## src/rtl/ms_4bit_serial_if.sv

```systemverilog
// ms_4bit_serial_if: operand/result bundle for the bit-serial 4-bit subtractor
interface ms_4bit_serial_if;
  logic start;
  logic [3:0] a;
  logic [3:0] b;
  logic bin;
  logic busy;
  logic done;
  logic [3:0] d;
  logic bout;
  modport master(output start, a, b, bin, input busy, done, d, bout);
  modport slave(input start, a, b, bin, output busy, done, d, bout);
endinterface

```

## src/rtl/ms_4bit_serial.sv

```systemverilog
// ms_4bit_serial: 4-bit subtractor computing a-b-bin LSB first through one full-subtractor cell
module ms_4bit_serial (
  input logic clk,
  input logic rst,
  ms_4bit_serial_if.slave bus
);
  typedef enum logic [1:0] {IDLE, SHIFT, DONE} state_t;
  state_t state, state_nxt;
  logic [3:0] ra, rb, res, d_q;
  logic [1:0] cnt;
  logic br, bout_q;
  logic accept, ai, bi, di, br_nxt, last;
  always_comb begin
    ai = ra[cnt];
    bi = rb[cnt];
    di = ai ^ bi ^ br;
    br_nxt = (~ai & bi) | (~(ai ^ bi) & br);
    last = cnt == 2'd3;
    accept = bus.start && state != SHIFT;
    state_nxt = (state == SHIFT) ? (last ? DONE : SHIFT) : (bus.start ? SHIFT : IDLE);
  end
  always_ff @(posedge clk) begin
    if (rst) state <= IDLE;
    else state <= state_nxt;
  end
  // d/bout only change on the final bit so partial results never show
  always_ff @(posedge clk) begin
    if (rst) begin
      ra <= '0;
      rb <= '0;
      res <= '0;
      br <= 1'b0;
      cnt <= '0;
      d_q <= '0;
      bout_q <= 1'b0;
    end else if (accept) begin
      ra <= bus.a;
      rb <= bus.b;
      br <= bus.bin;
      cnt <= '0;
    end else if (state == SHIFT) begin
      res <= {di, res[3:1]};
      br <= br_nxt;
      cnt <= cnt + 2'd1;
      if (last) begin
        d_q <= {di, res[3:1]};
        bout_q <= br_nxt;
      end
    end
  end
  assign bus.busy = state == SHIFT;
  assign bus.done = state == DONE;
  assign bus.d = d_q;
  assign bus.bout = bout_q;
endmodule

```

## src/flat_wrapper.sv

```systemverilog
// flat-port wrapper written by rule: the top's interface ports become plain ports
module ms_4bit_serial_flat 
  (clk, rst, bus_start, bus_a, bus_b, bus_bin, bus_busy, bus_done, bus_d, bus_bout);
  ms_4bit_serial_if bus_i ();
  input logic clk;
  input logic rst;
  input wire logic [$bits(bus_i.start)-1:0] bus_start;
  input wire logic [$bits(bus_i.a)-1:0] bus_a;
  input wire logic [$bits(bus_i.b)-1:0] bus_b;
  input wire logic [$bits(bus_i.bin)-1:0] bus_bin;
  output wire logic [$bits(bus_i.busy)-1:0] bus_busy;
  output wire logic [$bits(bus_i.done)-1:0] bus_done;
  output wire logic [$bits(bus_i.d)-1:0] bus_d;
  output wire logic [$bits(bus_i.bout)-1:0] bus_bout;
  assign bus_i.start = bus_start;
  assign bus_i.a = bus_a;
  assign bus_i.b = bus_b;
  assign bus_i.bin = bus_bin;
  assign bus_busy = bus_i.busy;
  assign bus_done = bus_i.done;
  assign bus_d = bus_i.d;
  assign bus_bout = bus_i.bout;
  ms_4bit_serial u_core (.clk(clk), .rst(rst), .bus(bus_i));
endmodule
```

## config.mk

```make
export PLATFORM = asap7
export DESIGN_NAME = ms_4bit_serial_flat
export DESIGN_NICKNAME = d
export VERILOG_FILES = /design/src/rtl/ms_4bit_serial_if.sv /design/src/rtl/ms_4bit_serial.sv /design/src/flat_wrapper.sv
export SDC_FILE = /design/constraint.sdc
export NUM_CORES = 1
export LEC_CHECK = 0
export BUFFER_PORTS_ARGS = -buffer_cell BUFx2_ASAP7_75t_R
export CAP_MARGIN = 20
export CORE_ASPECT_RATIO = 0.75
export CORE_UTILIZATION = 30
export CORNER = TC
export CTS_CLUSTER_SIZE = 24
export DETAILED_ROUTE_END_ITERATION = 16
export SYNTH_ARGS = -nofsm -noshare
export SYNTH_HDL_FRONTEND = slang
export SYNTH_SLANG_ARGS = --single-unit
```

## constraint.sdc

```tcl
# times in ps, capacitances in fF
create_clock -name clk -period 545 [get_ports clk]
set_input_delay 54.5 -clock clk [delete_from_list [all_inputs] [get_ports clk]]
set_output_delay 54.5 -clock clk [all_outputs]
set_load 1 [all_outputs]
```

==> Word-level counts from Yosys, hierarchy flattened <==
Index checks and enable logic that the tools add are counted.
{ "word_totals": {"ff_bits": 22, "in_bits": 12, "word_cells": 36} }
{ "classes": {"n_bitwise": 8, "reduce_logical": 5, "n_mux": 9, "n_eq_ne": 4, "n_lt_le_gt_ge": 1, "n_addsub": 1} }
{ "ops": {"columns": ["op", "n"], "rows": [
  ["$mux W1", 5],
  ["$bmux W1 S2", 2],
  ["$eq A2 B2 Y1 const B", 2],
  ["$mux W2", 2],
  ["$lt A2 B3 Y1 const B", 1],
  ["$not A1 Y1", 3],
  ["$reduce_and A3 Y1", 1],
  ["$add A2 B1 Y2 const B", 1],
  ["$and A1 B1 Y1", 2],
  ["$eq A2 B1 Y1 const B", 1],
  ["$ne A2 B1 Y1 const B", 1],
  ["$reduce_and A2 Y1", 1],
  ["$reduce_bool A2 Y1", 1],
  ["$reduce_or A2 Y1", 1],
  ["$xor A1 B1 Y1", 2],
  ["$logic_and A1 B1 Y1", 1],
  ["$or A1 B1 Y1", 1]
]} }

==> Depth between registers and ports, before layout <==
Gate-level depths: netlist of the first run.
{ "depth": {"word_depth": 8, "depth_mapped": 8, "ltp_nobuf": 7} }

==> Least setup slack after synthesis of the first run <==
OpenSTA, ideal clock, no wires.
{ "synth_timing": {"path_kind": "reg-to-reg", "startpoint": "register u_core.cnt[0]", "endpoint": "register u_core.d_q[3] (netlist: u_core.bus.d[3])", "stages_incl_launch_ff": 8, "t_arrival_ps": 284.3, "setup_time_ps": 6.8, "path_buffers": 1, "path_slack_ps": 254.0, "path_cell_list": "DFFHQNx1 > BUFx6f > NAND2x1 > OA211x2 > AO21x1 > FAx1 > OR5x1 > OA211x2"} }
{ "synth_via": {"elab_chain_len": 4, "word_cells_on_any_way": 8, "classes_between": "eq/ne (1); mux (4); bitwise (2); reduce/logical (1)"} }
{ "synth_lines": {"columns": ["element", "line_no", "text"], "rows": [
  ["start: declaration", "ms_4bit_serial.sv:10", "logic [1:0] cnt;"],
  ["start signal: assignment", "ms_4bit_serial.sv:44", "cnt <= cnt + 2'd1;"],
  ["$bmux W1 S2 (on tied branches)", "ms_4bit_serial.sv:14, ms_4bit_serial.sv:15", null],
  ["$mux W1 (on tied branches)", "ms_4bit_serial.sv:14, ms_4bit_serial.sv:15", null],
  ["$xor A1 B1 Y1 * (2 in a row)", "ms_4bit_serial.sv:16", "di = ai ^ bi ^ br;"],
  ["via u_core.di", "ms_4bit_serial.sv:12", "logic accept, ai, bi, di, br_nxt, last;"],
  ["end signal: assignment", "ms_4bit_serial.sv:46", "d_q <= {di, res[3:1]};"],
  ["end: declaration", "ms_4bit_serial.sv:9", "logic [3:0] ra, rb, res, d_q;"]
]} }
Mark *: on every way through the listed nets, which the timed path passes. The rest lies on a longest branch. The select of a mux whose other input is x is not followed.
A chain may end at the register's enable or synchronous reset.

==> Worst setup path after layout of the first run <==
Same ends and word-level chain as after synthesis.

==> results of run 1 <==
per-layer routing:
layer | vias up | GRT usage [%]
M1 | 428 | -
M3 | 62 | 7.68
M6 | 0 | 0
M4 | 13 | 1.87
M5 | 0 | 1.97
M7 | - | 0
M2 | 591 | 9.67
worst min path at each step:
stage / startpoint / end / depth (start not counted)
finish: rst / u_core.ra[2] / 2
global route: rst / u_core.rb[2] / 2
CTS: rst / u_core.rb[2] / 2
detailed placement: u_core.res[1] / u_core.bus.d[0] / 1
global placement: u_core.res[1] / u_core.bus.d[0] / 1
floorplan: u_core.res[1] / u_core.bus.d[0] / 1
critical path: stages, from the launching register on:
cell and delay (ps):
DFFHQNx1 101, INVx1 37, OAI21x1 18, AO21x1 26
FAx1 51, OR5x1 49, OA211x2 37
layout make-up:
class	instances	area, um^2
Clock buffer	4	0.292
Multi-Input combinational cell	59	7.33
Fill cell	248	31.7
Inverter	27	1.31
Tap cell	44	1.28
Sequential cell	21	6.12
Timing Repair Buffer	18	1.31
metrics by stage:
stage / hold WS (ps) / area (um^2) / setup WS [ps] / utilization [%]
3_5_place_dp: 55.3 / 17.4 / 231 / 35.2
2_1_floorplan: 52.8 / 15.7 / 254 / -
5_1_grt: 36.2 / 17.7 / 214 / 35.7
3_3_place_gp: 56.0 / 17.4 / 240 / 35.2
6_report: 36.0 / 17.7 / 226 / 35.7
4_1_cts: 36.9 / 17.7 / 227 / 35.7
flip-flops by register name (all words and copies together), names as in the netlist:
register         flops
u_core.br            1
u_core.bus.bout      1
u_core.bus.d         4
u_core.cnt           2
u_core.ra            4
u_core.rb            4
u_core.res           3
u_core.state         2
cells by family (layout without fill, tap and decap cells):
| kind of cell | count (synthesis) | in the layout |
|---|---|---|
| flip-flops | 21 | 21 |
| AO/OA/AOI/OAI | 38 | 38 |
| buffers and inverters | 35 | 49 |
| AND/OR/NAND/NOR | 20 | 20 |
| adder cells (fa/ha/maj) | 1 | 1 |
power by group through the flow:
stage / logic (mW) / clock network, mW / registers [mW]
after CTS: 0.0134 / 0.0216 / 0.0516
final: 0.0134 / 0.0215 / 0.0516
after detailed placement: 0.0133 / 0 / 0.0536
after global routing: 0.0140 / 0.0230 / 0.0519
after global placement: 0.0131 / 0 / 0.0536
after floorplan: 0.0130 / 0 / 0.0521
cells in the mapped netlist:
| cell | number | share of area, % |
|---|---|---|
| OR3x1 | 1 | 0.56 |
| DFFHQNx1 | 21 | 39 |
| AO221x1 | 1 | 0.93 |
| AND4x1 | 1 | 0.65 |
| BUFx6f | 4 | 3.7 |
| INVx1 | 24 | 6.7 |
| AO21x1 | 2 | 1.1 |
| INVx5 | 2 | 1.3 |
| OA21x2 | 1 | 0.65 |
| NOR2x1 | 2 | 1.1 |
| OAI22x1 | 2 | 1.9 |
| AND2x2 | 1 | 0.56 |
| OA211x2 | 19 | 14 |
| INVx2 | 1 | 0.37 |
| AOI211x1 | 10 | 11 |
| BUFx3 | 2 | 1.1 |
| OR5x1 | 4 | 3.0 |
| BUFx2 | 2 | 0.93 |
| OAI21x1 | 2 | 1.5 |
| OA31x2 | 1 | 1.4 |
| NAND2x1 | 3 | 1.7 |
| AND3x1 | 2 | 1.1 |
| NAND2x2 | 1 | 0.93 |
| FAx1 | 1 | 1.3 |
| OR2x2 | 3 | 1.7 |
| AND4x2 | 2 | 1.5 |
==> impl_metrics.csv, run 1 <==
group,metric,value,unit
detailed_routing,firstDrtPassIters,3,
yosys,synth_cell_types,26,
floorplan,die_w,10.3,um
yosys,postSynthRegisterBits,21,
detailed_routing,wl_m3,132,um
power_and_ir_drop,pwr-share-clk,24.9,%
detailed_routing,drt_iter0_markers,25,
yosys,synth-xor-area-share,0,%
placement,place_congestion,0.510,
sta,fin_crit,319,ps
placement,numPortBuffers,18,
clock_network,clock_sinks,21,
layout,layout_commonest_cell,"INVx1",
power_and_ir_drop,swShare,27.8,%
yosys,ys_seq_area_share,39.1,%
power_and_ir_drop,p_per_area,4900,nW/um^2
layout,final_cell_mix,"INVx1, BUFx2, DFFHQNx1, OA211x2, AOI211x1",
clock_network,postCtsSetupRepairBufs,0,
clock_network,cts-htree-levels,1,
global_route,grt_usage,4.31,%
detailed_routing,route.m4.wl,22,um
detailed_routing,drt-total-wl,289,um
worst_setup_path,crit_start,"u_core.cnt[0]",
detailed_routing,drt-m2-wl,118,um
power_and_ir_drop,p_leak,13.9,nW
worst_setup_path,reg2reg_to,"u_core.bus.d[3]",
power_and_ir_drop,seqPwrFrac,59.6,%
sta,hold_viol,0,
yosys,synth_compound_area_share,32.7,%
global_route,grt_pass1_vias,1030,
layout,drive_gt1_share,41.1,%
worst_setup_path,path_class,"reg -> reg",
detailed_routing,drtAntennaViolNets,0,
yosys,synth.avg_cell_area,0.136,um^2
global_route,grt_pass1_wl,473,um
sta,relSlewSlack,55.5,%
detailed_routing,top_layer,"M5",
layout,n_antenna_cell,0,
worst_setup_path,path_max_fanout,14,
global_route,grt_overflow,0,
floorplan,dieArea,85.5,um^2
global_route,grt_max_degree,19,
layout,layout.nets,143,
yosys,yosys.area_share.simple,12.7,%
power_and_ir_drop,power_switching,0.0241,mW
worst_setup_path,reg2reg_slack,226,ps
clock_network,tritoncts,"built",
floorplan,coreArea,49.4,um^2
worst_setup_path,worstPathRequired,592,ps
power_and_ir_drop,ir_drop,1.72,mV
detailed_routing,vias_per_cell,6.32,
floorplan,die_h,8.26,um
yosys,ys_warn_count,1,
sta,period_share,58.6,%
yosys,synth_area,15.7,um^2
worst_setup_path,start_kind,"flip-flop",
layout,layout.cells.non_filler,173,
placement,dp_cells,169,
worst_setup_path,r2r_cells,6,
detailed_routing,drc,0,
sta,fin_skew,3.62,ps
sta,slew_viol_final,0,
sta,setup_tns,0,ps
yosys,synthAdderAreaFrac,1.30,%
clock_network,hold_buffers,0,
sta,rsz0062_at_grt,"false",
detailed_routing,via_count,1094,
sta,final-setup-viol-count,0,
clock_network,numCtsBuffers,3,
worst_setup_path,rr_startpoint,"u_core.cnt[0]",
placement,place_hpwl,210,um
clock_network,insertion_delay,48,ps
job,maxCapViolations,0,
sta,fmax,3130,MHz
floorplan,core.rowCount,22,
power_and_ir_drop,p_int,0.0625,mW
clock_network,cts_buffer_depth,2,
floorplan,start_util,31.7,%
layout,area_growth,12.6,%
power_and_ir_drop,combPwrFrac,15.5,%
yosys,netlist_instances,115,
worst_setup_path,end_kind,"flip-flop",
clock_network,cts_root_buf,"BUFx2",
power_and_ir_drop,power.total,0.0866,mW
min_path,worstHoldPathType,"in -> reg",
clock_network,cts-resized-gates,0,
yosys,synth_nets,128,
worst_setup_path,critical_path_arrival,367,ps
sta,tightest_slew,142,ps
run_status,status,"completed",
floorplan,ios,19,
worst_setup_path,cp-endpoint,"u_core.bus.d[3]",
yosys,synth_comb_area_leader,"compound AO/OA/AOI/OAI gates",
clock_network,clk_pin_slew_worst_paths,36,ps
detailed_routing,wl_per_cell,1.67,um
Note: power is estimated with default switching activity, not from simulation.
==> run 2: changes to the inputs <==
- clock period: 545 -> 260 ps (I/O delays scaled with it)
==> run 2 against run 1 <==
Combinational power is 150% higher. Cell count is 5.2% higher. Global-route usage is 0.13 points higher. The run now ends with setup timing unresolved. Via count is 1.9% higher. Critical path depth stayed put. Wire length is 1.7% lower. Highest routed layer unchanged. Critical path type unchanged. Clock power is 110% higher. Clock skew is 0.44 ps higher.
==> impl_metrics.csv, run 2 (same netlist as run 1, synthesis figures left out) <==
group,metric,value,unit
detailed_routing,vias_per_cell,6.13,
detailed_routing,drc,0,
clock_network,cts-htree-levels,1,
layout,layout_commonest_cell,"INVx1",
global_route,use_m3,7.30,%
job,maxCapViolations,0,
floorplan,die_w,10.3,um
worst_setup_path,path_class,"reg -> reg",
min_path,worstHoldPathType,"in -> reg",
detailed_routing,drtAntennaViolNets,0,
clock_network,postCtsSetupRepairBufs,0,
worst_setup_path,critical_path.max_stage_delay,80,ps
worst_setup_path,slowest_stage,"DFFHQNx2",
sta,fmax,3450,MHz
global_route,grt_pass1_wl,490,um
sta,fin_crit,289,ps
power_and_ir_drop,ir_drop,3.34,mV
layout,area_growth,17.8,%
floorplan,ios,19,
placement,place_congestion,0.498,
clock_network,cts_buffer_depth,2,
layout,drive_gt1_share,45.7,%
detailed_routing,drt-total-wl,284,um
clock_network,numCtsBuffers,3,
detailed_routing,drt_iter0_markers,18,
layout,layout.nets,152,
floorplan,coreArea,49.4,um^2
clock_network,insertion_delay,47,ps
sta,holdWs,7.77,ps
layout,n_antenna_cell,0,
global_route,grt_overflow,0,
sta,setup_slack,-29.5,ps
run_status,violations,"setup timing",
worst_setup_path,crit_buf_inv,0,
global_route,top_usage_layer,"M2",
worst_setup_path,critPathMostFrequentCell,"OA211x2",
worst_setup_path,worstPathRequired,307,ps
placement,numPortBuffers,18,
global_route,use_m2,10.6,%
clock_network,tritoncts,"built",
sta,period_share,111,%
power_and_ir_drop,p_per_area,9960,nW/um^2
power_and_ir_drop,power.total,0.184,mW
sta,rsz0062_at_grt,"true",
global_route,grt_pass1_vias,1057,
detailed_routing,wl_per_cell,1.56,um
clock_network,clock_sinks,21,
floorplan,start_util,31.7,%
placement,place_hpwl,206,um
placement,pre_cts_ws,-34.3,ps
global_route,grtUsagem4,2.01,%
layout,final_cell_mix,"INVx1, BUFx2, DFFHQNx1, OA211x2, AOI211x1",
sta,slew_viol_final,0,
sta,relSlewSlack,74.3,%
detailed_routing,via_count,1115,
floorplan,dieArea,85.5,um^2
clock_network,hold_buffers,0,
sta,fin_skew,4.06,ps
floorplan,die_h,8.26,um
clock_network,clk_pin_slew_worst_paths,36,ps
detailed_routing,firstDrtPassIters,3,
run_status,status,"finished, violations left",
worst_setup_path,path_max_fanout,9,
layout,fillCellCount,238,
worst_setup_path,critical_path_arrival,336,ps
sta,tightest_slew,82.4,ps
sta,hold_viol,0,
worst_setup_path,start_kind,"flip-flop",
global_route,grt_max_degree,18,
worst_setup_path,crit_chain,"NAND2x1 > OA211x2 > AO21x1 > FAx1 > OR5x1 > OA211x2",
power_and_ir_drop,p_leak,15.4,nW
global_route,grt_usage,4.44,%
worst_setup_path,end_kind,"flip-flop",
floorplan,core.rowCount,22,
clock_network,cts_root_buf,"BUFx2",
sta,final-setup-viol-count,3,
worst_setup_path,cpLargestDelayFamily,"compound AO/OA/AOI/OAI gates",
[run 2: cell types whose count changed in the layout (fill, tap and decap cells not counted), sizes merged]
cell / delta
BUF: +9
[run 2: worst paths after layout]
kind	start	end	slack, ps	cells after the start
worst max-delay path	u_core.cnt[0]	u_core.bus.d[3]	-29	6
worst max register to register	u_core.cnt[0]	u_core.bus.d[3]	-29	6
worst min register to register	u_core.res[1]	u_core.bus.d[0]	52	1
worst min-delay path	rst	u_core.res[1]	8	2
[run 2: worst reg2reg max path, stage delays in order, from the launching register on]
cell and delay [ps]:
DFFHQNx2 80, NAND2x1 13, OA211x2 35, AO21x1 26
FAx1 51, OR5x1 49, OA211x2 36
[run 2: layout make-up]
class	instances	area (um^2)	area share, %
repair buffers	27	2.10	11.4
multi-input cells	59	7.33	39.7
well taps	44	1.28	6.95
inverters	27	1.31	7.11
clock buffers	4	0.292	1.58
flip-flops and latches	21	6.14	33.3
[run 2: what timing repair did]
item | in CTS | in global routing
cloned | 0 | 0
endpoints found under the setup margin | 3 | 3
pin swaps | 0 | 1
resized for setup | 1 | 0
[run 2: power breakdown]
part | internal [mW] | total [mW] | leakage, nW | switching (mW)
registers | 0.101 | 0.106 | 4.75 | 0.00469
logic | 0.0164 | 0.0332 | 10.4 | 0.0168
clock network | 0.0157 | 0.0445 | 0.273 | 0.0288
[run 2: per-layer routing]
| metal | up-vias | wire (um) |
|---|---|---|
| M5 | 0 | 16 |
| M2 | 603 | 126 |
| M6 | 0 | 0 |
| M1 | 446 | - |
| M4 | 11 | 21 |
| M3 | 55 | 118 |
| M7 | - | 0 |
[run 2: metrics by stage]
stage / util (%) / TNS, ps / cell area, um^2 / std cells
global route: 37.4 / -67.7 / 18.5 / 182
finish: 37.4 / -53.1 / 18.5 / 182
floorplan: - / -62.5 / 15.7 / 115
detailed placement: 36.7 / -67.0 / 18.2 / 178
CTS: 37.4 / -52.9 / 18.5 / 182
global placement: 36.7 / -53.8 / 18.2 / 178
